$ cat src/rtl/frame_proto_pkg.sv
// Shared protocol constants and rx parser state encoding for the N64 TAS
// frame path (UART bytes in, controller queue writes and host requests out).
package frame_proto_pkg;

  localparam logic [7:0] CMD_FRAME_DEFAULT    = 8'h41;
  localparam logic [7:0] CMD_RESET_DEFAULT    = 8'h52;
  localparam logic [7:0] TX_REQUEST_DEFAULT   = 8'h61;
  localparam logic [7:0] TX_RESET_ACK_DEFAULT = 8'h01;

  localparam int unsigned FRAME_BYTES = 4;

  typedef logic [1:0] rx_state_t;

  localparam rx_state_t ST_IDLE  = 2'd0;
  localparam rx_state_t ST_DATA  = 2'd1;
  localparam rx_state_t ST_WRITE = 2'd2;
  localparam rx_state_t ST_ACK   = 2'd3;

endpackage

$ cat src/rtl/tx_request_arbiter.sv
// Turns console request edges and reset acknowledgements into single
// host-bound bytes, one per cycle, only while the UART transmitter is ready.
module tx_request_arbiter
  import frame_proto_pkg::*;
#(
  parameter int unsigned NUM_CONSOLES = 1,
  parameter logic [7:0]  TX_REQUEST   = TX_REQUEST_DEFAULT,
  parameter logic [7:0]  TX_RESET_ACK = TX_RESET_ACK_DEFAULT
) (
  input  logic                    sys_clk,
  input  logic                    reset,
  input  logic [NUM_CONSOLES-1:0] request_frame,
  input  logic                    ack_set,
  input  logic                    tx_ready,
  output logic [7:0]              tx_byte,
  output logic                    tx_valid
);

  logic [NUM_CONSOLES-1:0] req_q;
  logic                    req_pending;
  logic                    ack_pending;
  logic                    rise;
  logic                    ack_grant;
  logic                    req_grant;

  assign rise      = |(request_frame & ~req_q);
  assign ack_grant = tx_ready & ack_pending;
  assign req_grant = tx_ready & ~ack_pending & req_pending;

  assign tx_valid = ack_grant | req_grant;

  always_comb begin
    tx_byte = '0;
    if (ack_grant) begin
      tx_byte = TX_RESET_ACK;
    end else if (req_grant) begin
      tx_byte = TX_REQUEST;
    end
  end

  // A new set in the same cycle as a grant keeps the flag raised.
  always_ff @(posedge sys_clk or posedge reset) begin
    if (reset) begin
      req_q       <= '0;
      req_pending <= 1'b0;
      ack_pending <= 1'b0;
    end else begin
      req_q       <= request_frame;
      req_pending <= rise | (req_pending & ~req_grant);
      ack_pending <= ack_set | (ack_pending & ~ack_grant);
    end
  end

endmodule

$ cat src/rtl/frame_assembler.sv
// Assembles 4-byte TAS frames from the UART byte stream, broadcasts them as
// queue writes, handles the controller reset command and host requests.
module frame_assembler
  import frame_proto_pkg::*;
#(
  parameter int unsigned NUM_CONSOLES   = 1,
  parameter int unsigned TIMEOUT_CYCLES = 5000000,
  parameter logic [7:0]  CMD_FRAME      = CMD_FRAME_DEFAULT,
  parameter logic [7:0]  CMD_RESET      = CMD_RESET_DEFAULT,
  parameter logic [7:0]  TX_REQUEST     = TX_REQUEST_DEFAULT,
  parameter logic [7:0]  TX_RESET_ACK   = TX_RESET_ACK_DEFAULT
) (
  input  logic                    sys_clk,
  input  logic                    reset,
  input  logic [7:0]              rx_byte,
  input  logic                    rx_valid,
  input  logic [NUM_CONSOLES-1:0] request_frame,
  input  logic                    tx_ready,
  output logic [7:0]              tx_byte,
  output logic                    tx_valid,
  output logic                    queue_WrEn,
  output logic [31:0]             queue_data,
  output logic                    n64_controller_reset,
  output logic                    frame_error
);

  localparam int unsigned TW = (TIMEOUT_CYCLES > 2) ? $clog2(TIMEOUT_CYCLES) : 1;
  localparam logic [TW-1:0] TIMEOUT_LAST = TW'(TIMEOUT_CYCLES - 1);

  rx_state_t     state;
  rx_state_t     idle_next;
  logic [1:0]    byte_cnt;
  logic [31:0]   shift_q;
  logic [31:0]   data_q;
  logic [TW-1:0] timeout_q;
  logic [31:0]   shift_next;

  assign shift_next = {shift_q[23:0], rx_byte};

  // WRITE and ACK last one cycle and dispatch a new byte exactly like IDLE.
  always_comb begin
    idle_next = ST_IDLE;
    if (rx_valid) begin
      if (rx_byte == CMD_FRAME) begin
        idle_next = ST_DATA;
      end else if (rx_byte == CMD_RESET) begin
        idle_next = ST_ACK;
      end
    end
  end

  always_ff @(posedge sys_clk or posedge reset) begin
    if (reset) begin
      state       <= ST_IDLE;
      byte_cnt    <= '0;
      shift_q     <= '0;
      data_q      <= '0;
      timeout_q   <= '0;
      frame_error <= 1'b0;
    end else begin
      frame_error <= 1'b0;
      case (state)
        ST_DATA: begin
          if (rx_valid) begin
            shift_q   <= shift_next;
            byte_cnt  <= byte_cnt + 2'd1;
            timeout_q <= '0;
            if (byte_cnt == 2'(FRAME_BYTES - 1)) begin
              data_q <= shift_next;
              state  <= ST_WRITE;
            end
          end else if (timeout_q == TIMEOUT_LAST) begin
            frame_error <= 1'b1;
            shift_q     <= '0;
            byte_cnt    <= '0;
            timeout_q   <= '0;
            state       <= ST_IDLE;
          end else begin
            timeout_q <= timeout_q + 1'b1;
          end
        end
        default: begin
          state <= idle_next;
          if (idle_next == ST_DATA) begin
            byte_cnt  <= '0;
            timeout_q <= '0;
            shift_q   <= '0;
          end
        end
      endcase
    end
  end

  assign queue_WrEn           = (state == ST_WRITE);
  assign queue_data           = data_q;
  assign n64_controller_reset = (state == ST_ACK);

  tx_request_arbiter #(
    .NUM_CONSOLES (NUM_CONSOLES),
    .TX_REQUEST   (TX_REQUEST),
    .TX_RESET_ACK (TX_RESET_ACK)
  ) u_tx_arb (
    .sys_clk       (sys_clk),
    .reset         (reset),
    .request_frame (request_frame),
    .ack_set       (n64_controller_reset),
    .tx_ready      (tx_ready),
    .tx_byte       (tx_byte),
    .tx_valid      (tx_valid)
  );

endmodule

$ cat config.mk
export PLATFORM = asap7
export DESIGN_NAME = frame_assembler
export DESIGN_NICKNAME = d
export VERILOG_FILES = /design/src/rtl/frame_proto_pkg.sv /design/src/rtl/tx_request_arbiter.sv /design/src/rtl/frame_assembler.sv
export SDC_FILE = /design/constraint.sdc
export NUM_CORES = 1
export LEC_CHECK = 0
export ABC_AREA = 1
export ABC_CLOCK_PERIOD_IN_PS = 252
export BUFFER_PORTS_ARGS = -buffer_cell BUFx2_ASAP7_75t_R
export CORE_MARGIN = 1.2
export CORE_UTILIZATION = 30
export CORNER = BC
export DETAILED_ROUTE_END_ITERATION = 8
export PLACE_DENSITY_LB_ADDON = 0.3
export SLEW_MARGIN = 20
export SYNTH_ARGS = -nofsm -noshare
export SYNTH_HDL_FRONTEND = slang
export SYNTH_SLANG_ARGS = --single-unit
$ cat constraint.sdc
# times in ps, capacitances in fF
create_clock -name sys_clk -period 252 [get_ports sys_clk]
set_input_delay 37.8 -clock sys_clk [delete_from_list [all_inputs] [get_ports sys_clk]]
set_output_delay 37.8 -clock sys_clk [all_outputs]
set_load 1 [all_outputs]
==> results of run 1 <==
-- cells by family after synthesis --
kind of cell / share of synthesized area
xor+xnor: 0.0354
compound gates: 0.145
buf+inv: 0.0832
simple gates: 0.250
other cells: 0.00129
flops: 0.485
-- per-layer routing --
metal  wire [um]  part of all wire
M3           664              0.52
M2           485              0.38
M4            73             0.058
M5            43             0.034
M7             0                 0
M6             0                 0
-- sequential cells by signal, indices dropped and copies added (netlist names) --
name                  count
byte_cnt                  2
timeout_q                23
queue_data               32
u_tx_arb.req_q            1
u_tx_arb.ack_pending      1
shift_q                  24
frame_error               1
state                     2
u_tx_arb.req_pending      1
-- through the flow --
stage,utilization,std cells
finish,0.362,740
global route,0.362,740
CTS,0.362,740
detailed placement,0.352,722
global placement,0.352,722
floorplan,-,571
-- worst max-delay path by stage --
stage                             from           to  slack, ps  cells after the start
final                     timeout_q[0]  shift_q[20]         19                      8
after global routing      timeout_q[0]  shift_q[16]          5                      8
after CTS                 timeout_q[0]     state[0]         18                      8
after detailed placement  timeout_q[0]     state[0]         21                      8
after global placement    timeout_q[0]     state[0]         26                      8
after floorplan           timeout_q[0]  byte_cnt[0]         32                      8
-- repair_timing --
action | 4_1_cts | 5_1_grt
hold buffers | 2 | 0
endpoints found under the hold margin | 1 | 0
setup buffers | 0 | 0
-- Yosys cell counts --
cell / n
AND3x1: 8
OR4x1: 16
AO21x1: 50
BUFx3: 1
NAND2x1: 33
AO22x1: 2
OAI21x1: 35
TIEHIx1: 1
BUFx2: 23
OR3x1: 1
INVx2: 1
XOR2x2: 15
NAND2x2: 1
AND4x1: 3
NOR2x2: 3
INVx1: 81
DFFASRHQNx1: 87
NAND3x1: 12
BUFx6f: 2
TIELOx1: 1
NOR2x1: 62
AOI21x1: 10
AND2x2: 25
NOR3x1: 8
-- area by class of cell --
| cell class | count | area (um2) |
|---|---|---|
| Clock inverter | 5 | 0.685 |
| Sequential cell | 87 | 33.0 |
| Timing Repair Buffer | 69 | 5.44 |
| Tie cell | 92 | 4.02 |
| Inverter | 82 | 3.62 |
| Fill cell | 1113 | 142 |
| Multi-Input combinational cell | 284 | 29.4 |
| Clock buffer | 11 | 1.33 |
| Tap cell | 110 | 3.21 |
-- power groups by stage --
| stage | sequential, mW | combinational, mW | clock (mW) |
|---|---|---|---|
| detailed placement | 0.765 | 0.337 | 0 |
| finish | 0.747 | 0.335 | 0.340 |
| floorplan | 0.745 | 0.244 | 0 |
| CTS | 0.750 | 0.340 | 0.346 |
| global route | 0.759 | 0.358 | 0.362 |
| global placement | 0.763 | 0.334 | 0 |
==> impl_metrics.csv, run 1 <==
group,metric,value,unit
global_route,grt_overflow,0,
finish,syn2layout_area_growth,18.5,%
power,power,1.42,mW
cts,cts.clk_slew.worst_paths,21,ps
power,leakage,36.6,nW
detailed_routing,drtPass1Iterations,4,
critical_path,crit_buf_inv,1,
critical_path,critical_path_class,"reg2reg",
critical_path,cp_cell_sequence,"NOR2x2 -> NAND2x2 -> NOR2x2 -> AND2x2 -> AOI21x1 -> NOR2x2 -> BUFx6f -> OAI21x1",
cts,cts_root_buffer,"BUFx4",
cts,clk_path_buf_depth,2,
floorplan,die_w,17.5,um
power,p_sw,0.492,mW
min_path,holdCritPathClass,"in2async",
cts,cts_resized,0,
finish,antenna_cells,0,
critical_path,worst_ep_required_time,287,ps
power,p_int,0.930,mW
critical_path,critical_path.top_delay_family,"simple AND/OR/NAND/NOR gates",
detailed_routing,vias,4379,
global_route,grt_start_max_net_pins,49,
detailed_routing,wl_per_cell,1.71,um
global_route,grt_pass1_wl,2070,um
placed_design,gp_congestion,0.531,
floorplan,io_pins,57,
cts,insertion_delay,49,ps
flow_run,drv_cap,0,
synth,synth_seq_cells,87,
detailed_routing,drt_wl_total,1270,um
critical_path,crit_top_cell,"NOR2x2",
global_route,busiest_layer,"M2",
power,comb_power_share,0.236,
critical_path,worst-r2r-cell-count,8,
critical_path,critPathMaxFanout,22,
placed_design,dpl-instance-area,78.5,um2
synth,syn_area,68.0,um2
placed_design,dpl.hpwl,966,um
power,p_clk_frac,0.239,
floorplan,core_area,223,um2
detailed_routing,drt_iter0_markers,140,
synth,synthTopCellsByArea,"DFFASRHQNx1 (48%), NOR2x1 (8.0%), AO21x1 (6.4%)",
sta,hold_violations,0,
synth,syn_area_per_cell,0.141,um2
finish,fin_area,80.6,um2
placed_design,detailedPlace.worstSlack,21.2,ps
synth,ys_types,24,
cts,h-tree-depth,3,
synth,synth_top_area_cell,"DFFASRHQNx1",
synth,yosysTopAreaCellShare,0.485,
finish,finalNetCount,638,
critical_path,crit_slowest_cell,"DFFASRHQNx1",
cts,clock-sinks,87,
synth,synthCells,481,
synth,yosysSeqAreaShare,0.485,
power,switching_share,0.346,
global_route,grt_pass1_vias,4307,
finish,drive_gt1_frac,0.210,
cts,cts_buffers,9,
sta,timing.setup.tns,0,ps
power,power_density,17600,nW/um2
critical_path,startpoint_type,"register",
floorplan,start_util,0.305,
power,irDropWorstVdd,4.96,mV
power,seq_power_share,0.525,
sta,fmax,4.29,GHz
finish,layout_common_cells,"DFFASRHQNx1 (87), TIEHIx1 (87), INVx1 (80)",
detailed_routing,ant_nets,0,
critical_path,cpPeakStageDelay,60,ps
critical_path,r2r_slack,19,ps
critical_path,arrival,268,ps
floorplan,die_height,17.5,um
floorplan,rows,55,
status,status,"finished clean",
cts,tritoncts,"done",
critical_path,r2r-end,"shift_q[20]",
global_route,use_m3,0.111,
global_route,gr-usage-m4,0.0158,
sta,final_max_slew_viol_count,0,
detailed_routing,remaining_drc_errors,0,
detailed_routing,vias_per_cell,5.92,
synth,ys_warn_count,1,
sta,min_period,233,ps
sta,holdWs,2.24,ps
sta,rsz0062_at_grt,"no",
critical_path,r2r-start,"timeout_q[0]",
sta,worst_pin_slew,78.0,ps
sta,relSlewSlack,0.756,
sta,finalSetupViolCount,0,
sta,finClkSkew,3.41,ps
floorplan,die_area,305,um2
critical_path,end_kind,"register",
global_route,use_m2,0.114,
placed_design,portBuffers,51,
global_route,track_usage,0.0526,
sta,finalCritPeriodShare,0.924,
sta,timing.final.ws_setup,19.0,ps
Note: power is estimated with default switching activity, not from simulation.
==> run 2: changes to the inputs <==
--- a/config.mk
+++ b/config.mk
@@ -8,8 +8,9 @@
 export ABC_AREA = 1
 export ABC_CLOCK_PERIOD_IN_PS = 252
 export BUFFER_PORTS_ARGS = -buffer_cell BUFx2_ASAP7_75t_R
+export CORE_ASPECT_RATIO = 0.5
 export CORE_MARGIN = 1.2
-export CORE_UTILIZATION = 30
+export CORE_UTILIZATION = 59
 export CORNER = BC
 export DETAILED_ROUTE_END_ITERATION = 8
 export PLACE_DENSITY_LB_ADDON = 0.3
==> impl_metrics.csv, run 2 (synthesis gave the netlist of run 1 again) <==
group,metric,value,unit
status,status,"finished clean",
cts,h-tree-depth,3,
floorplan,die_height,9.99,um
cts,cts_root_buffer,"BUFx4",
cts,insertion_delay,49,ps
detailed_routing,remaining_drc_errors,0,
sta,rsz0062_at_grt,"no",
power,leakage,36.2,nW
sta,finalCritPeriodShare,0.919,
placed_design,gp_congestion,0.545,
critical_path,critPathMaxFanout,21,
placed_design,dpl.hpwl,866,um
floorplan,rows,27,
global_route,grt_start_max_net_pins,32,
finish,syn2layout_area_growth,15.3,%
finish,antenna_cells,0,
sta,finalSetupViolCount,0,
sta,finClkSkew,3.77,ps
global_route,grt_pass1_vias,4043,
cts,cts_resized,0,
floorplan,io_pins,57,
cts,tritoncts,"done",
floorplan,start_util,0.617,
detailed_routing,route.m3.wl,572,um
sta,hold_violations,0,
finish,layout_common_cells,"DFFASRHQNx1 (87), TIEHIx1 (87), INVx1 (80)",
detailed_routing,drt_wl_total,1130,um
floorplan,core_area,110,um2
critical_path,startpoint_type,"register",
sta,final_max_slew_viol_count,0,
detailed_routing,vias,4394,
sta,timing.setup.tns,0,ps
flow_run,drv_cap,0,
detailed_routing,vias_per_cell,6.45,
finish,largest_reg_flops,32,
sta,worst_pin_slew,99.4,ps
sta,relSlewSlack,0.689,
finish,drive_gt1_frac,0.206,
detailed_routing,ant_nets,0,
detailed_routing,drt_iter0_markers,104,
finish,finalNetCount,635,
power,power_density,17800,nW/um2
critical_path,arrival,266,ps
cts,clk_path_buf_depth,2,
cts,ctsHoldBuffers,2,
global_route,grt_pass1_wl,1890,um
detailed_routing,drtPass1Iterations,3,
sta,min_period,232,ps
critical_path,worst_ep_required_time,287,ps
cts,clock-sinks,87,
sta,holdWs,3.32,ps
power,irDropWorstVdd,6.53,mV
cts,cts_buffers,9,
floorplan,die_w,17.6,um
min_path,holdCritPathClass,"in2async",
floorplan,die_area,176,um2
detailed_routing,wl_m2,406,um
cts,postCtsSetupRepairBufs,0,
critical_path,critical_path_class,"reg2reg",
critical_path,end_kind,"register",
global_route,grt_overflow,0,
detailed_routing,wl_per_cell,1.66,um
sta,fmax,4.32,GHz
detailed_routing,wl_m4,103,um
placed_design,portBuffers,51,
global_route,track_usage,0.0835,
cts,cts.clk_slew.worst_paths,21,ps
==> run 2: path summary, 6_finish.rpt <==
check	from	endpoint	slack, ps	cells past startpoint
max in group asynchronous	reset	timeout_q[11]	176	3
min in group sys_clk	rx_byte[4]	shift_q[4]	4	3
setup / recovery	timeout_q[0]	timeout_q[21]	20	8
hold reg to reg	shift_q[22]	shift_q[22]	40	1
setup reg to reg	timeout_q[0]	timeout_q[21]	20	8
hold / removal	reset	u_tx_arb.ack_pending	3	2
==> run 2: metal layers <==
layer,part of all wire,track usage
M7,0,0
M6,0,0
M5,0.043,0.0268
M4,0.091,0.0238
M3,0.51,0.169
M2,0.36,0.189
==> run 2: final cells by class <==
type	count	area [um2]
clock inverter	5	0.496
tie	92	4.02
inverter	82	3.62
tap	54	1.57
sequential	87	33.0
multi-input combinational	284	29.4
fill	596	31.8
timing repair buffer	66	5.23
clock buffer	11	1.17
==> run 2: critical path, stage by stage, from the launching register on <==
cell and delay [ps]:
DFFASRHQNx1 60, NOR2x2 23, NAND2x2 19, NOR2x2 17, AND2x2 20, AOI21x1 16, BUFx3 35, OAI21x1 15
NAND2x1 10
==> run 2: through the flow <==
stage | worst slack, ps | utilization | instances | power (mW) | instance area [um2]
floorplan | 32.3 | - | 571 | 0.989 | 72.0
global placement | 29.1 | 0.695 | 663 | 1.09 | 76.6
detailed placement | 25.5 | 0.695 | 663 | 1.10 | 76.6
CTS | 21.8 | 0.712 | 681 | 1.40 | 78.5
global route | 9.62 | 0.712 | 681 | 1.44 | 78.5
finish | 20.3 | 0.712 | 681 | 1.40 | 78.5
==> run 2: power breakdown <==
part	total, mW	switching (mW)	leakage (nW)	internal [mW]
Combinational	0.335	0.168	25.5	0.168
Clock	0.315	0.191	1.27	0.124
Sequential	0.748	0.131	9.40	0.617
Total	1.40	0.489	36.2	0.909
==> run 3: changes to the inputs <==
--- a/config.mk
+++ b/config.mk
@@ -10,7 +10,7 @@
 export BUFFER_PORTS_ARGS = -buffer_cell BUFx2_ASAP7_75t_R
 export CORE_ASPECT_RATIO = 0.5
 export CORE_MARGIN = 1.2
-export CORE_UTILIZATION = 59
+export CORE_UTILIZATION = 50
 export CORNER = BC
 export DETAILED_ROUTE_END_ITERATION = 8
 export PLACE_DENSITY_LB_ADDON = 0.3
==> impl_metrics.csv, run 3 (synthesis gave the netlist of run 1 again) <==
group,metric,value,unit
detailed_routing,wl_per_cell,1.68,um
critical_path,critical_path.top_delay_family,"simple AND/OR/NAND/NOR gates",
finish,largest_reg_flops,32,
min_path,hold_depth,3,
detailed_routing,vias_per_cell,6.37,
min_path,holdCritPathClass,"in2reg",
sta,fmax,4.33,GHz
critical_path,crit_top_cell,"NOR2x2",
status,status,"finished clean",
global_route,grt_pass1_vias,4035,
finish,syn2layout_area_growth,15.1,%
placed_design,gp_congestion,0.529,
finish,drive_gt1_frac,0.203,
cts,cts_resized,0,
floorplan,core_area,129,um2
cts,cts.clk_slew.worst_paths,22,ps
cts,insertion_delay,49,ps
critical_path,arrival,266,ps
cts,cts_buffers,9,
floorplan,start_util,0.529,
critical_path,end_kind,"register",
detailed_routing,remaining_drc_errors,0,
critical_path,worst-r2r-cell-count,8,
cts,clk_path_buf_depth,2,
finish,layout_common_cells,"DFFASRHQNx1 (87), TIEHIx1 (87), INVx1 (80)",
finish,antenna_cells,0,
cts,clock-sinks,87,
critical_path,crit_buf_inv,1,
placed_design,dpl.hpwl,844,um
sta,rsz0062_at_grt,"no",
floorplan,die_height,10.6,um
sta,hold_violations,0,
sta,finClkSkew,4.21,ps
global_route,grt_start_max_net_pins,71,
critical_path,worst_ep_required_time,287,ps
detailed_routing,vias,4354,
detailed_routing,drtPass1Iterations,2,
critical_path,critPathMaxFanout,26,
sta,min_period,231,ps
floorplan,rows,29,
detailed_routing,drt_wl_total,1150,um
floorplan,die_w,18.9,um
global_route,grt_pass1_wl,1910,um
sta,relSlewSlack,0.587,
cts,tritoncts,"done",
cts,h-tree-depth,3,
sta,timing.setup.tns,0,ps
sta,worst_pin_slew,132,ps
sta,finalCritPeriodShare,0.916,
global_route,track_usage,0.0723,
flow_run,drv_cap,0,
critical_path,worst-path-stages,8,
cts,cts_root_buffer,"BUFx4",
finish,final-instance-count-excl-fill,683,
cts,ctsHoldBuffers,3,
floorplan,io_pins,57,
finish,finalNetCount,634,
critical_path,critical_path_class,"reg2reg",
critical_path,cp_cell_sequence,"NOR2x2 -> NAND2x2 -> NOR2x2 -> AND2x2 -> AOI21x1 -> NOR2x2 -> BUFx6f -> OAI21x1",
critical_path,crit_slowest_cell,"DFFASRHQNx1",
power,irDropWorstVdd,7.83,mV
critical_path,startpoint_type,"register",
placed_design,place_inst,665,
critical_path,cpPeakStageDelay,59,ps
power,power_density,17500,nW/um2
placed_design,portBuffers,51,
global_route,grt_overflow,0,
detailed_routing,ant_nets,0,
sta,finalSetupViolCount,0,
cts,postCtsSetupRepairBufs,0,
sta,final_max_slew_viol_count,0,
detailed_routing,drt_iter0_markers,158,
power,leakage,35.9,nW
floorplan,die_area,201,um2
==> run 3: stage by stage <==
step | worst slack [ps] | utilization | total power, mW | instance area (um2) | hold WS (ps)
after floorplan | 32.3 | - | 0.989 | 72.0 | 27.8
after global placement | 28.3 | 0.596 | 1.09 | 76.6 | 39.4
after detailed placement | 24.9 | 0.596 | 1.10 | 76.6 | 39.7
after CTS | 23.2 | 0.609 | 1.38 | 78.3 | 1.90
after global routing | 13.6 | 0.609 | 1.42 | 78.3 | 0.973
final | 21.1 | 0.609 | 1.37 | 78.3 | 3.20
==> run 3: path summary, 6_finish.rpt <==
check	to	start	slack [ps]
worst max-delay path	shift_q[17]	timeout_q[0]	21
worst min-delay path	shift_q[7]	rx_byte[7]	3
worst max register to register	shift_q[17]	timeout_q[0]	21
worst min register to register	shift_q[20]	shift_q[20]	40
max in group asynchronous	queue_data[18]	reset	161
min in group asynchronous	u_tx_arb.req_q	reset	11
==> run 3: cell type report <==
type	count	area, um2
fill	722	50.2
sequential	87	33.0
multi-input combinational	284	29.4
timing repair buffer	65	5.19
tie	92	4.02
inverter	82	3.62
tap	58	1.69
clock buffer	9	0.919
clock inverter	6	0.539
==> run 3: worst min-delay path, delay by kind of cell <==
family / cells / cell delay (ps)
AO/OA/AOI/OAI: 1 / 6
buffers and inverters: 1 / 12
AND/OR/NAND/NOR: 1 / 9
==> run 3: power breakdown <==
part | switching, mW | internal (mW) | total, mW
Sequential | 0.130 | 0.617 | 0.748
Combinational | 0.164 | 0.168 | 0.331
Clock | 0.191 | 0.102 | 0.294
Total | 0.485 | 0.887 | 1.37
==> run 3: metal layers <==
layer,wire (um),up-vias,global-route usage
M7,0,-,0
M6,0,0,0
M5,50,0,0.0267
M4,71,45,0.0198
M3,563,192,0.141
M2,462,2428,0.166
M1,-,1689,-
